--- src/rtl/mux_arb.sv ---
// Multi-channel input mux with a single-entry registered output stage.
// Channel choice is either an external select (MODE=0) or round-robin (MODE=1).
module mux_arb #(
  parameter int unsigned WIDTH    = 16,
  parameter int unsigned CHANNELS = 4,
  parameter int unsigned SEL_W    = 2,
  parameter int unsigned MODE     = 0
) (
  input  logic                      clk,
  input  logic                      rst,
  input  logic [SEL_W-1:0]          select,
  input  logic [CHANNELS*WIDTH-1:0] in_data,
  input  logic [CHANNELS-1:0]       in_valid,
  output logic [CHANNELS-1:0]       in_ready,
  output logic [WIDTH-1:0]          out_data,
  output logic                      out_valid,
  input  logic                      out_ready,
  output logic [SEL_W-1:0]          out_chan
);

  localparam logic [0:0] StEmpty = 1'b0;
  localparam logic [0:0] StFull  = 1'b1;

  localparam logic [SEL_W:0]   ChanCnt = (SEL_W+1)'(CHANNELS);
  localparam logic [SEL_W-1:0] LastIdx = SEL_W'(CHANNELS - 1);

  logic [0:0]       state_q, state_d;
  logic [WIDTH-1:0] data_q, data_d;
  logic [SEL_W-1:0] chan_q, chan_d;
  logic [SEL_W-1:0] ptr_q, ptr_d;

  logic [WIDTH-1:0] chan_data [CHANNELS];
  logic             loadable;
  logic             sel_ok;
  logic             rr_vld;
  logic [SEL_W-1:0] rr_idx;
  logic [SEL_W:0]   cand;
  logic             grant_vld;
  logic [SEL_W-1:0] grant_idx;
  logic             in_xfer;

  for (genvar i = 0; i < CHANNELS; i++) begin : g_unpack
    assign chan_data[i] = in_data[i*WIDTH +: WIDTH];
  end

  // Loadable when empty, or when the held word leaves this same edge.
  assign loadable = !rst && ((state_q == StEmpty) || out_ready);
  assign sel_ok   = ({1'b0, select} < ChanCnt);

  // First valid channel at or above ptr_q, wrapping past the last channel.
  always_comb begin
    rr_vld = 1'b0;
    rr_idx = '0;
    cand   = '0;
    for (int k = 0; k < CHANNELS; k++) begin
      cand = {1'b0, ptr_q} + (SEL_W+1)'(k);
      if (cand >= ChanCnt) cand = cand - ChanCnt;
      if (!rr_vld && in_valid[cand[SEL_W-1:0]]) begin
        rr_vld = 1'b1;
        rr_idx = cand[SEL_W-1:0];
      end
    end
  end

  always_comb begin
    if (MODE == 1) begin
      grant_vld = rr_vld;
      grant_idx = rr_idx;
    end else begin
      grant_vld = sel_ok;
      grant_idx = select;
    end
  end

  always_comb begin
    in_ready = '0;
    if (loadable && grant_vld) in_ready[grant_idx] = 1'b1;
  end

  assign in_xfer = |(in_ready & in_valid);

  always_comb begin
    state_d = state_q;
    data_d  = data_q;
    chan_d  = chan_q;
    ptr_d   = ptr_q;
    if (in_xfer) begin
      state_d = StFull;
      data_d  = chan_data[grant_idx];
      chan_d  = grant_idx;
      if (MODE == 1) ptr_d = (grant_idx == LastIdx) ? '0 : grant_idx + 1'b1;
    end else if ((state_q == StFull) && out_ready) begin
      state_d = StEmpty;
    end
  end

  always_ff @(posedge clk) begin
    if (rst) begin
      state_q <= StEmpty;
      data_q  <= '0;
      chan_q  <= '0;
      ptr_q   <= '0;
    end else begin
      state_q <= state_d;
      data_q  <= data_d;
      chan_q  <= chan_d;
      ptr_q   <= ptr_d;
    end
  end

  assign out_valid = (state_q == StFull);
  assign out_data  = data_q;
  assign out_chan  = chan_q;

endmodule

--- config.mk ---
export PLATFORM = ihp-sg13g2
export DESIGN_NAME = mux_arb
export DESIGN_NICKNAME = d
export VERILOG_FILES = /design/src/rtl/mux_arb.sv
export SDC_FILE = /design/constraint.sdc
export NUM_CORES = 1
export LEC_CHECK = 0
export BUFFER_PORTS_ARGS = -buffer_cell sg13g2_buf_2
export CAP_MARGIN = 20
export CORE_MARGIN = 20
export CORE_UTILIZATION = 45
export CTS_CLUSTER_SIZE = 4
export DETAILED_ROUTE_END_ITERATION = 6
export PLACE_DENSITY = 0.89
export SLEW_MARGIN = 25
export SYNTH_ARGS = -nofsm -noshare
export SYNTH_HDL_FRONTEND = slang
export SYNTH_SLANG_ARGS = --single-unit
--- constraint.sdc ---
create_clock -name clk -period 1.2 [get_ports clk]
set_input_delay 0.18 -clock clk [delete_from_list [all_inputs] [get_ports clk]]
set_output_delay 0.18 -clock clk [all_outputs]
set_load 0.01 [all_outputs]
## Word level (Yosys, flattened, before mapping)

Index checks and enable logic that the tools add are counted.

| cells by class | value |
|---|---|
| muxes and demuxes | 8 |
| bitwise logic cells | 3 |
| reductions and logical operators | 7 |
| $lt $le $gt $ge | 3 |

Operators with widths:

| kind | count |
|---|---|
| 16-bit binary-select mux with 2-bit select | 1 |
| 16-bit two-way mux | 2 |
| 4-bit AND | 1 |
| 4-bit two-way mux | 1 |
| 4-bit OR reduction | 1 |
| 3-bit greater-or-equal comparator (second input constant) | 1 |
| 1-bit logical AND | 3 |
| 2-bit by 3-bit < comparator with 1-bit output (second input constant) | 1 |
| 1-bit two-way mux | 3 |
| 2-bit NOT with 3-bit output | 1 |
| 1-bit demux with 2-bit select | 1 |
| 2-bit by 1-bit greater-or-equal comparator with 1-bit output (second input constant) | 1 |
| 2-bit nonzero test | 1 |
| 1-bit logical NOT | 1 |
| 1-bit logical OR | 1 |
| 1-bit NOT | 1 |

| word-level totals | value |
|---|---|
| input port bits | 73 |
| logic and storage cells | 24 |
| register bits | 19 |
| output and inout bits | 23 |

## Depth between registers and ports, before layout

Gate-level depths: netlist of the first run.

| depth | value |
|---|---|
| depth after elaboration | 8 |
| depth in mapped cells | 7 |
| gate-level depth less buffers | 4 |

## Worst setup path after synthesis of the first run

OpenSTA, ideal clock, no wires.

| timing | value |
|---|---|
| kind | input -> register |
| start point | in select[0] |
| end point | reg data_q[10], in the netlist out_data[10] |
| buffers on the path | 2 |
| data required time | 1.074 ns |
| slack | 0.331 ns |
| stages on the path | 6 |
| setup time | 0.126 ns |
| arrival | 0.743 ns |
| cells stage by stage | mux2_1 and3_1 buf_8 buf_16 o21ai_1 a21oi_1 |

| between the ends | value |
|---|---|
| cells in the longest elaborated chain, start to end | 7 |
| elaborated cells between the ends (all ways) | 12 |
| those cells by class | order compare: 2; mux: 6; bitwise: 2; reduce/logical: 2 |

RTL lines:

| element | RTL line | RTL |
|---|---|---|
| from (decl) | 11 | `input logic [SEL_W-1:0] select,` |
| 2-bit by 3-bit < comparator with 1-bit output (not written as such) or 2-bit by 1-bit greater-or-equal comparator with 1-bit output (tied branches) | 77 | `if (loadable && grant_vld) in_ready[grant_idx] = 1'b1;` |
| 1-bit logical AND (not written as such) | 77 |  |
| 1-bit two-way mux (not written as such) | 77 |  |
| 1-bit demux with 2-bit select | 77 |  |
| 4-bit two-way mux | 77 |  |
| 4-bit AND | 80 | `assign in_xfer = \|(in_ready & in_valid);` |
| 4-bit OR reduction | 80 |  |
| to (signal assigned) | 105 | `data_q <= data_d;` |
| to (decl) | 28 | `logic [WIDTH-1:0] data_q, data_d;` |

Parallel ways exist; a longest one is shown, timed or not. The select of a mux whose other input is x is not followed.
A chain may end at the register's enable or synchronous reset.

## Worst setup path in the final report of the first run

| timing | value |
|---|---|
| start point | reg state_q, in the netlist out_valid |
| end point | reg data_q[1], in the netlist out_data[1] |

| between the ends | value |
|---|---|
| cells in the longest elaborated chain, start to end | 6 |

RTL lines:

| element | RTL line | RTL |
|---|---|---|
| from (decl) | 27 | `logic [0:0] state_q, state_d;` |
| from (signal assigned) | 99 | `state_q <= StEmpty;` |
| from (signal assigned) | 104 | `state_q <= state_d;` |
| 1-bit NOT | 47 | `assign loadable = !rst && ((state_q == StEmpty) \|\| out_ready);` |
| 1-bit logical OR | 47 |  |
| 1-bit logical AND | 47 |  |
| 4-bit two-way mux | 77 |  |
| 4-bit AND | 80 |  |
| 4-bit OR reduction | 80 |  |

No other way between the ends.

==> implementation parameters, run 1 <==
Parameter                              Value

Outcome
  Status ... complete, no violations

Critical path
  Cells along the critical path ... nand2b_1, nand3_1, buf_1, nand3_1, a21oi_1
  Crit path max fanout ... 6
  Setup crit end kind ... flop
  Launching element type of the critical path ... flop
  Slowest cell on crit path ... sg13g2_dfrbpq_1
  Most numerous cell on the critical path ... sg13g2_nand3_1
  Crit path buf inv count ... 1
  Required arrival time at the worst endpoint ... 1250 ps
  Worst path max stage delay ... 200 ps
  CP top delay family ... simple AND/OR/NAND/NOR gates
  Critical path arrival ... 1060 ps
  Crit path kind ... flop to flop

Clock network
  Total of hold buffers inserted after clock tree synthesis ... 0
  H-tree depth ... 2
  CTS tree ... built
  Clk sinks ... 19
  CTS root buf ... sg13g2_buf_4
  Postcts setup bufs ... 0
  Number of instances resized during post-cts repair ... 0
  Clock insertion delay at the later pin of the skew report ... 190 ps
  Total CTS buffers ... 5
  Clock transition at the registers of the reported paths ... 50 ps
  Max clock buf depth ... 2

Global route
  GR Layer Usage Metal2 ... 19.43%
  Most Used Layer, Global Route ... Metal2
  Wire length of the first global-routing pass ... 9986 µm
  Via count of the first global-routing pass ... 1432
  Total track usage ... 7.085%
  Global-route Metal3 utilization ... 10.09%
  Antenna violations before repair ... 0
  Grt ovf ... 0
  Metal4 usage ... 0%
  Maximum number of pins on one net before global-route repair ... 9

Floorplan
  Height of the chip ... 115.0 µm
  Area of the die ... 0.01322 mm²
  Total number of placement rows ... 19
  Tap Count ... 0
  Floorplan core area ... 0.005343 mm²
  I/O pin total ... 96
  Effective utilization at floorplan ... 47.33%
  Die outline width ... 115.0 µm

STA
  Number of max-fanout violations in the final report ... 0
  Remaining max-slew budget at the tightest pin ... 90.72%
  Unrepaired setup endpoints after global routing ... no
  Worst slew pin tran ... 232.7 ps
  Share of the clock period used by the worst path after layout ... 84.24%
  Maximum clock frequency ... 989.3 MHz
  Final max-slew violation count ... 0
  Final hold violations ... 0
  Setup TNS Final ... 0 ps
  Fin worst setup slack ... 189.2 ps
  Final setup violation count ... 0
  Final Hold Slack ... 256.2 ps
  Clock period minus worst slack ... 1011 ps
  Post-route clock skew ... 4.585 ps

Cells and area
  Area used by multi-input combinational logic ... 0.001290 mm²
  Final-stage net count ... 319
  Reg area ... 930.8 µm²
  Total of fill cells in the finished design ... 258
  Area Overhead vs Synth ... 36.94%
  Diode count ... 0
  Count of non-filler cells in the finished layout ... 245
  Share of post-route cells with drive strength above 1 ... 43.67%

Drt
  Initial detailed-routing violation count ... 94
  Final wirelength ... 7109 µm
  Mean routed wirelength per cell ... 29.02 µm
  Total vias in the final route ... 1391
  DRT Pass-1 Iters ... 4
  DRT antenna net count ... 0
  Number of vias per cell after detailed routing ... 5.678
  Residual DRC ... 0

Placement
  Placed cell count ... 239
  HPWL after detailed placement ... 6091 µm
  Port Buf Inserts ... 95
  Final GP Congestion ... 0.5120
  Worst-case setup slack after placement ... 81.40 ps

Logic synthesis
  Yosys synthesis warning count ... 1
  Synthesized instance count ... 123
  Total standard cell area after synthesis ... 0.002529 mm²
  Proportion of synthesized chip area in sequential cells ... 36.80%
  Count of state elements after synthesis ... 19
  Synth Area per Inst ... 20.56 µm²
  Post-synthesis cell type count ... 22

Pwr
  Power after layout ... 0.001597 W
  Power density relative to cell area ... 461.1 mW/mm²
  Maximum ir drop on the vdd rail ... 3032 µV
  Standby leakage power ... 143.0 nW

Flow run
  Max-cap violations ... 0

Worst hold path
  Class of the tightest hold or removal check ... input pin to flop
## area by class of cell
class                      instances  area share, %
clock inverter                     1         0.1572
multi-input combinational         86          37.24
clock buffer                       5          2.095
sequential                        19          26.87
inverter                           2         0.3143
timing repair buffer             113          29.33
tie                               19          3.981
## registers in the layout, summed over array words and instances, names as in the netlist
signal,count
out_chan,2
out_data,16
out_valid,1
## cell families after synthesis
| family | share of synthesized area (%) |
|---|---|
| other | 0.2869 |
| buffers and inverters | 11.91 |
| and+or+nand+nor | 12.55 |
| AOI/OAI and AO/OA | 12.91 |
| muxes | 25.54 |
| DFF | 36.80 |
## cell usage after synthesis
| library cell | n | share of area, % |
|---|---|---|
| sg13g2_nor2b_1 | 1 | 0.36 |
| sg13g2_o21ai_1 | 17 | 6.1 |
| sg13g2_nor4_1 | 4 | 1.7 |
| sg13g2_nor2_1 | 1 | 0.29 |
| sg13g2_buf_16 | 2 | 3.6 |
| sg13g2_buf_1 | 4 | 1.1 |
| sg13g2_a21oi_1 | 19 | 6.8 |
| sg13g2_dfrbpq_1 | 19 | 37 |
| sg13g2_inv_1 | 2 | 0.43 |
| sg13g2_mux2_1 | 2 | 1.4 |
| sg13g2_and3_1 | 2 | 1.0 |
| sg13g2_buf_4 | 3 | 1.7 |
| sg13g2_nor3_2 | 2 | 1.3 |
| sg13g2_nor3_1 | 1 | 0.36 |
| sg13g2_tiehi | 1 | 0.29 |
| sg13g2_and2_1 | 1 | 0.36 |
| sg13g2_buf_2 | 1 | 0.36 |
| sg13g2_mux4_1 | 16 | 24 |
| sg13g2_nand3_1 | 18 | 6.5 |
| sg13g2_or2_1 | 1 | 0.36 |
| sg13g2_buf_8 | 5 | 4.7 |
| sg13g2_nand2b_1 | 1 | 0.36 |
## report_power, final
part           internal [W]  switching, W  total (W)
Combinational      0.000194      0.000159   0.000353
Sequential         0.000920     0.0000167   0.000937
Clock              0.000156      0.000152   0.000307
## worst register-to-register path: stages, from the launching register on
cell and delay, ps:
sg13g2_dfrbpq_1 200, sg13g2_nand2b_1 140, sg13g2_nand3_1 160, sg13g2_buf_1 180, sg13g2_nand3_1 110, sg13g2_a21oi_1 80
## placed cells by master, fill, tap and decap left out
master	instances
sg13g2_buf_8	1
sg13g2_nand3_1	18
sg13g2_mux2_1	2
sg13g2_buf_2	99
sg13g2_and3_1	2
sg13g2_tiehi	19
sg13g2_a21oi_1	19
sg13g2_nor2b_1	1
sg13g2_buf_1	13
sg13g2_nor3_2	2
sg13g2_nor2_1	1
sg13g2_o21ai_1	17
sg13g2_dfrbpq_1	19
sg13g2_mux4_1	16
sg13g2_inv_1	3
sg13g2_nand2b_1	1
sg13g2_and2_1	1
sg13g2_buf_4	5
sg13g2_or2_1	1
sg13g2_nor3_1	1
sg13g2_nor4_1	4
## metrics by stage
| step | cell area [µm²] | util [%] |
|---|---|---|
| floorplan | 2660 | - |
| CTS | 3464 | 64.82 |
| global route | 3464 | 64.82 |
| detailed placement | 3386 | 63.36 |
| finish | 3464 | 64.82 |
| global placement | 3386 | 63.36 |
## worst paths after layout
kind	slack (ps)	cells past startpoint	to	startpoint
max	190	5	out_data[1]$_SDFFE_PP0P_	out_valid$_SDFFE_PP0P_
min	260	3	out_data[6]$_SDFFE_PP0P_	rst
max reg2reg	190	5	out_data[1]$_SDFFE_PP0P_	out_valid$_SDFFE_PP0P_
min reg2reg	300	2	out_data[4]$_SDFFE_PP0P_	out_data[4]$_SDFFE_PP0P_
## layer usage
layer	routed length, µm	up-vias	part of all wire (%)
Metal5	13	-	0.18
Metal1	-	730	-
Metal2	4147	620	58
Metal4	104	6	1.5
Metal3	2843	35	40
(Power assumes the default switching activity.)
==> run 2, diff against run 1 <==
- clock period: 1.2 -> 1 ns (I/O delays scaled with it)
==> run 2 against run 1 <==
- hold slack worse by 24 ps
- sequential share of layout area down 1.2 points
- die area unchanged
- clock power up 18%
- register-to-register slack worse by 110 ps
- largest cell class unchanged
==> implementation parameters, run 2 (synthesis results as in run 1) <==
Parameter                              Value

Placement
  Port Buf Inserts ... 95 (unchanged)
  HPWL after detailed placement ... 6650 µm (+9.2%)
  Final GP Congestion ... 0.5140 (+0.39%)
  Placed cell count ... 241 (+0.84%)

STA
  Unrepaired setup endpoints after global routing ... no
  Post-route clock skew ... 1.463 ps (-3.121 ps)
  Final setup violation count ... 0 (unchanged)
  Maximum clock frequency ... 1068 MHz
  Share of the clock period used by the worst path after layout ... 93.66%
  Final max-slew violation count ... 0 (unchanged)
  Number of max-fanout violations in the final report ... 0 (unchanged)
  Final Hold Slack ... 232.7 ps (-23.54 ps)
  Worst slew pin tran ... 180.6 ps (-52.11 ps)
  Clock period minus worst slack ... 936.6 ps
  Final hold violations ... 0 (unchanged)
  Remaining max-slew budget at the tightest pin ... 92.80% (+2.1 points)

Drt
  DR WL Metal4 ... 211 µm (+100%)
  Total vias in the final route ... 1435 (+3.2%)
  Residual DRC ... 0 (unchanged)
  Mean routed wirelength per cell ... 31.05 µm (+7.0%)
  Final wirelength ... 7731 µm (+8.7%)
  Initial detailed-routing violation count ... 110 (+17%)
  Total Metal3 wirelength after detailed routing ... 2920 µm (+2.7%)
  DRT antenna net count ... 0 (unchanged)
  Number of vias per cell after detailed routing ... 5.763 (+1.5%)
  Routed length on Metal2 ... 4592 µm (+11%)
  DRT Pass-1 Iters ... 4 (unchanged)

Clock network
  Total CTS buffers ... 5 (unchanged)
  Total of hold buffers inserted after clock tree synthesis ... 0 (unchanged)
  Clock transition at the registers of the reported paths ... 40 ps (about the same)
  Clock insertion delay at the later pin of the skew report ... 190 ps (about the same)
  CTS tree ... built
  Clk sinks ... 19 (unchanged)
  CTS root buf ... sg13g2_buf_4
  H-tree depth ... 2 (unchanged)
  Max clock buf depth ... 2 (unchanged)

Pwr
  Maximum ir drop on the vdd rail ... 2642 µV (-13%)
  Power density relative to cell area ... 540.4 mW/mm² (+17%)
  Standby leakage power ... 137.5 nW (-3.8%)

Floorplan
  I/O pin total ... 96 (unchanged)
  Height of the chip ... 115.0 µm (unchanged)
  Area of the die ... 0.01322 mm² (unchanged)
  Tap Count ... 0 (unchanged)
  Effective utilization at floorplan ... 47.33% (unchanged)
  Die outline width ... 115.0 µm (unchanged)
  Total number of placement rows ... 19 (unchanged)
  Floorplan core area ... 0.005343 mm² (unchanged)

Cells and area
  Most common cell after layout, fill and taps aside ... sg13g2_buf_2
  Most frequent cells in the layout ... sg13g2_buf_2 (99), sg13g2_a21oi_1 (19), sg13g2_dfrbpq_1 (19), sg13g2_tiehi (19), sg13g2_nand3_1 (18)
  Number of flip-flops under the largest register name ... 16 (unchanged)
  Count of non-filler cells in the finished layout ... 249 (+1.6%)
  Utilization of the core after routing ... 67.74% (+2.9 points)
  Diode count ... 0 (unchanged)
  Area Overhead vs Synth ... 43.11%
  Final-stage net count ... 323 (+1.3%)
  Share of post-route cells with drive strength above 1 ... 46.59% (+2.9 points)

Global route
  Wire length of the first global-routing pass ... 10780 µm (+7.9%)
  Total track usage ... 7.803% (+0.72 points)
  Maximum number of pins on one net before global-route repair ... 9 (unchanged)
  Antenna violations before repair ... 0 (unchanged)
  Via count of the first global-routing pass ... 1514 (+5.7%)
  Grt ovf ... 0 (unchanged)

Worst hold path
  Class of the tightest hold or removal check ... input pin to flop

Critical path
  Crit path max fanout ... 5 (-1)
  Setup crit end kind ... output pin
  Required arrival time at the worst endpoint ... 850 ps (-400 ps)
  Crit path kind ... flop to output pin
  Critical path arrival ... 790 ps (-270 ps)
  Launching element type of the critical path ... flop

Outcome
  Status ... complete, no violations

Flow run
  Max-cap violations ... 0 (unchanged)
## run 2: cell count changes in the layout (fill, tap and decap cells not counted), sizes merged
cell | before | now
buf | 118 | 122
## run 2: power breakdown
group	switching, W	internal [W]	total, W
combinational	0.000206	0.000263	0.000469
clock	0.000174	0.000187	0.000361
sequential	0.0000217	0.00110	0.00113
total	0.000402	0.00155	0.00196
## run 2: routing by layer
metal	part of all wire [%]	global-route usage (%)
Metal4	2.7	0.1119
Metal2	59	22.16
Metal3	38	10.46
Metal5	0.091	0
## run 2: critical path: stages, from the launching register on
cell             delay [ps]
sg13g2_dfrbpq_1         210
sg13g2_nor2b_2          120
sg13g2_nor4_1           140
sg13g2_buf_2            130
## run 2: repair_timing
item	CTS	global route
setup buffers	0	2
endpoints found under the hold margin	0	0
endpoints found under the setup margin	0	16
resized for setup	0	2
## run 2: through the flow
stage	TNS [ps]	setup slack (ps)	cell area (µm²)	total power [W]
floorplan	0	140.4	2660	0.001405
global placement	0	40.44	3518	0.001578
global route	0	7.432	3620	0.002024
finish	0	63.44	3620	0.001956
detailed placement	-36.83	-28.30	3518	0.001597
CTS	0	25.62	3596	0.001954
## run 2: layout make-up
class	instances	area, µm²
Clock buffer	5	72.58
Clock inverter	1	5.443
Fill cell	252	1724
Inverter	2	10.89
Multi-Input combinational cell	86	1299
Sequential cell	19	930.8
Tie cell	19	137.9
Timing Repair Buffer	117	1163
## run 2: worst paths after layout
| path | startpoint | end | slack (ps) | cells past startpoint |
|---|---|---|---|---|
| min reg2reg | out_data[8]$_SDFFE_PP0P_ | out_data[8]$_SDFFE_PP0P_ | 300 | 2 |
| max reg2reg | out_valid$_SDFFE_PP0P_ | out_data[15]$_SDFFE_PP0P_ | 80 | 5 |
| min | rst | out_data[8]$_SDFFE_PP0P_ | 230 | 3 |
| max | out_valid$_SDFFE_PP0P_ | in_ready[2] | 60 | 3 |
==> run 3, diff against run 2 <==
==> constraint.sdc (replaced) <==
create_clock -name clk -period 1 [get_ports clk]
set_input_delay 0 -clock clk [delete_from_list [all_inputs] [get_ports clk]]
set_output_delay 0 -clock clk [all_outputs]
set_load 0.01 [all_outputs]
==> run 3 against run 2 <==
- cell count fell by 0.80%
- hold slack worse by 180 ps
- critical path depth is 2 higher
- flip-flop and latch count unchanged
- fmax increased by 2.8%
- sequential share of layout area grew 0.88 points
- non-clock buffer count down 2
- largest cell class unchanged
==> implementation parameters, run 3 (synthesis results as in run 1) <==
Parameter                              Value

Drt
  Routed length on Metal2 ... 4411 µm (-3.9%)
  Initial detailed-routing violation count ... 64 (-42%)
  DRT Pass-1 Iters ... 4 (unchanged)
  Mean routed wirelength per cell ... 29.93 µm (-3.6%)
  Total vias in the final route ... 1411 (-1.7%)
  Top Layer Used ... Metal4
  Final wirelength ... 7392 µm (-4.4%)
  Number of vias per cell after detailed routing ... 5.713 (-0.88%)
  DRT antenna net count ... 0 (unchanged)
  Residual DRC ... 0 (unchanged)
  DR WL Metal4 ... 136 µm (-36%)
  Total Metal3 wirelength after detailed routing ... 2844 µm (-2.6%)

Clock network
  Clock insertion delay at the later pin of the skew report ... 190 ps (about the same)
  CTS root buf ... sg13g2_buf_4
  H-tree depth ... 2 (unchanged)
  Clk sinks ... 19 (unchanged)
  Max clock buf depth ... 2 (unchanged)
  Clock transition at the registers of the reported paths ... 40 ps (about the same)
  Total CTS buffers ... 5 (unchanged)
  CTS tree ... built

Global route
  Via count of the first global-routing pass ... 1463 (-3.4%)
  Antenna violations before repair ... 0 (unchanged)
  Total track usage ... 7.537% (-0.27 points)
  Grt ovf ... 0 (unchanged)
  Maximum number of pins on one net before global-route repair ... 9 (unchanged)
  Wire length of the first global-routing pass ... 10450 µm (-3.1%)

Placement
  HPWL after detailed placement ... 6339 µm (-4.7%)
  Port Buf Inserts ... 95 (unchanged)
  Final GP Congestion ... 0.5167 (+0.53%)
  Worst-case setup slack after placement ... 1.478 ps (+29.78 ps)

Pwr
  Internal power consumption ... 0.001530 W (-1.5%)
  Proportion of power drawn by the clock network ... 19.2% (+0.7 points)
  Proportion of total power due to net switching ... 20.74% (+0.19 points)
  Part of the power in registers ... 58.2% (+0.6 points)
  Standby leakage power ... 142.3 nW (+3.5%)
  Combinational power share ... 22.6% (-1.4 points)
  Maximum ir drop on the vdd rail ... 1881 µV (-29%)
  Power density relative to cell area ... 551.6 mW/mm² (+2.1%)
  Switching power summed over all nets ... 0.0004004 W (-0.42%)

Critical path
  Crit path max fanout ... 7 (+2)
  Required arrival time at the worst endpoint ... 1060 ps (+210 ps)
  Launching element of the worst setup path ... out_valid$_SDFFE_PP0P_
  Crit path kind ... flop to flop
  Register-to-register path setup slack ... 90 ps (about the same)
  Setup crit end kind ... flop
  Destination of the worst register-to-register timing path ... out_data[10]$_SDFFE_PP0P_
  Launching element type of the critical path ... flop
  Slowest cell on crit path ... sg13g2_dfrbpq_1
  Worst path max stage delay ... 200 ps (about the same)
  Worst-case reg-to-reg path depth ... 5 (unchanged)
  Cells along the critical path ... nand2b_2, and3_1, buf_2, o21ai_1, a21oi_1
  CP endpoint ... out_data[10]$_SDFFE_PP0P_
  Reg-to-reg startpoint ... out_valid$_SDFFE_PP0P_
  Critical path arrival ... 970 ps (+180 ps)

Outcome
  Status ... complete, no violations

Floorplan
  Die outline width ... 115.0 µm (unchanged)
  Floorplan core area ... 0.005343 mm² (unchanged)
  Total number of placement rows ... 19 (unchanged)
  Height of the chip ... 115.0 µm (unchanged)
  Effective utilization at floorplan ... 47.33% (unchanged)
  Area of the die ... 0.01322 mm² (unchanged)
  I/O pin total ... 96 (unchanged)
  Tap Count ... 0 (unchanged)

STA
  Final setup violation count ... 0 (unchanged)
  Final hold violations ... 0 (unchanged)
  Fin worst setup slack ... 88.60 ps (+25.16 ps)
  Worst slew pin tran ... 248.8 ps (+68.24 ps)
  Unrepaired setup endpoints after global routing ... no
  Maximum clock frequency ... 1097 MHz (+2.8%)
  Number of max-fanout violations in the final report ... 0 (unchanged)
  Remaining max-slew budget at the tightest pin ... 90.08% (-2.7 points)
  Final max-slew violation count ... 0 (unchanged)
  Setup TNS Final ... 0 ps (unchanged)
  Clock period minus worst slack ... 911.4 ps (-25.16 ps)
  Share of the clock period used by the worst path after layout ... 91.14% (-2.5 points)
  Post-route clock skew ... 2.155 ps (+0.6915 ps)

Cells and area
  Most frequent cells in the layout ... sg13g2_buf_2 (103), sg13g2_a21oi_1 (19), sg13g2_dfrbpq_1 (19), sg13g2_tiehi (19), sg13g2_nand3_1 (18)
  Number of flip-flops under the largest register name ... 16 (unchanged)
  Most common cell after layout, fill and taps aside ... sg13g2_buf_2
  Diode count ... 0 (unchanged)
  Reg area ... 930.8 µm² (unchanged)
  Area used by multi-input combinational logic ... 0.001295 mm² (-0.28%)
  Area Overhead vs Synth ... 38.38%
  Final-stage net count ... 321 (-0.62%)
  Share of post-route cells with drive strength above 1 ... 45.34% (-1.2 points)
  Total of fill cells in the finished design ... 258 (+2.4%)

Flow run
  Max-cap violations ... 0 (unchanged)

Worst hold path
  Class of the tightest hold or removal check ... input pin to flop
run 3: changes by cell type in the layout (fill, tap and decap cells not counted), sizes merged:
cell	delta
dlygate4sd3	+1
buf	-3
run 3: metrics by stage:
stage | std cells | utilization, % | area [µm²] | hold slack, ps | power (W)
2_1_floorplan | 141 | - | 2660 | 41.04 | 0.001405
3_3_place_gp | 239 | 63.36 | 3386 | 188.8 | 0.001547
3_5_place_dp | 239 | 63.36 | 3386 | 187.4 | 0.001563
4_1_cts | 246 | 65.16 | 3482 | 75.94 | 0.001930
5_1_grt | 247 | 65.50 | 3500 | 61.94 | 0.002000
6_report | 247 | 65.50 | 3500 | 56.41 | 0.001931
run 3: area by class of cell:
cell class	count	share of cell area (%)
tie cells	19	3.940
flip-flops and latches	19	26.59
inverters	2	0.3110
clock buffers	5	2.074
multi-input cells	86	37.01
clock inverters	1	0.1555
repair buffers	115	29.91
run 3: how the worst min path moves through the flow:
| stage | start | endpoint | slack (ps) | cells after the start |
|---|---|---|---|---|
| floorplan | rst | in_ready[0] | 40 | 1 |
| global placement | rst | out_data[6]$_SDFFE_PP0P_ | 190 | 2 |
| detailed placement | rst | out_data[6]$_SDFFE_PP0P_ | 190 | 2 |
| CTS | out_ready | out_valid$_SDFFE_PP0P_ | 80 | 3 |
| global route | out_ready | out_valid$_SDFFE_PP0P_ | 60 | 3 |
| finish | out_ready | out_valid$_SDFFE_PP0P_ | 60 | 3 |
run 3: power by group through the flow:
stage,clock network (W),registers (W),logic (W)
final,0.000370,0.00112,0.000436
after global routing,0.000402,0.00113,0.000471
after CTS,0.000374,0.00112,0.000431
after detailed placement,0,0.00114,0.000427
after global placement,0,0.00113,0.000413
after floorplan,0,0.00115,0.000260
run 3: what timing repair did:
item	4_1_cts	5_1_grt
hold buffers	1	0
hold endpoints to repair	1	0
setup buffers	0	1
setup endpoints to repair	2	15
resized for setup	1	4
pin swaps	0	1
run 3: routing by layer:
| layer | track usage [%] | vias to the layer above |
|---|---|---|
| Metal2 | 21.26 | 642 |
| Metal1 | - | 736 |
| Metal4 | 0 | 0 |
| Metal3 | 10.29 | 33 |
| Metal5 | 0 | - |
run 3: critical path, delay by kind of cell (launching register included):
family,cells,cell delay [ps]
simple gates,2,240
flops,1,200
compound gates,2,180
buf+inv,1,160
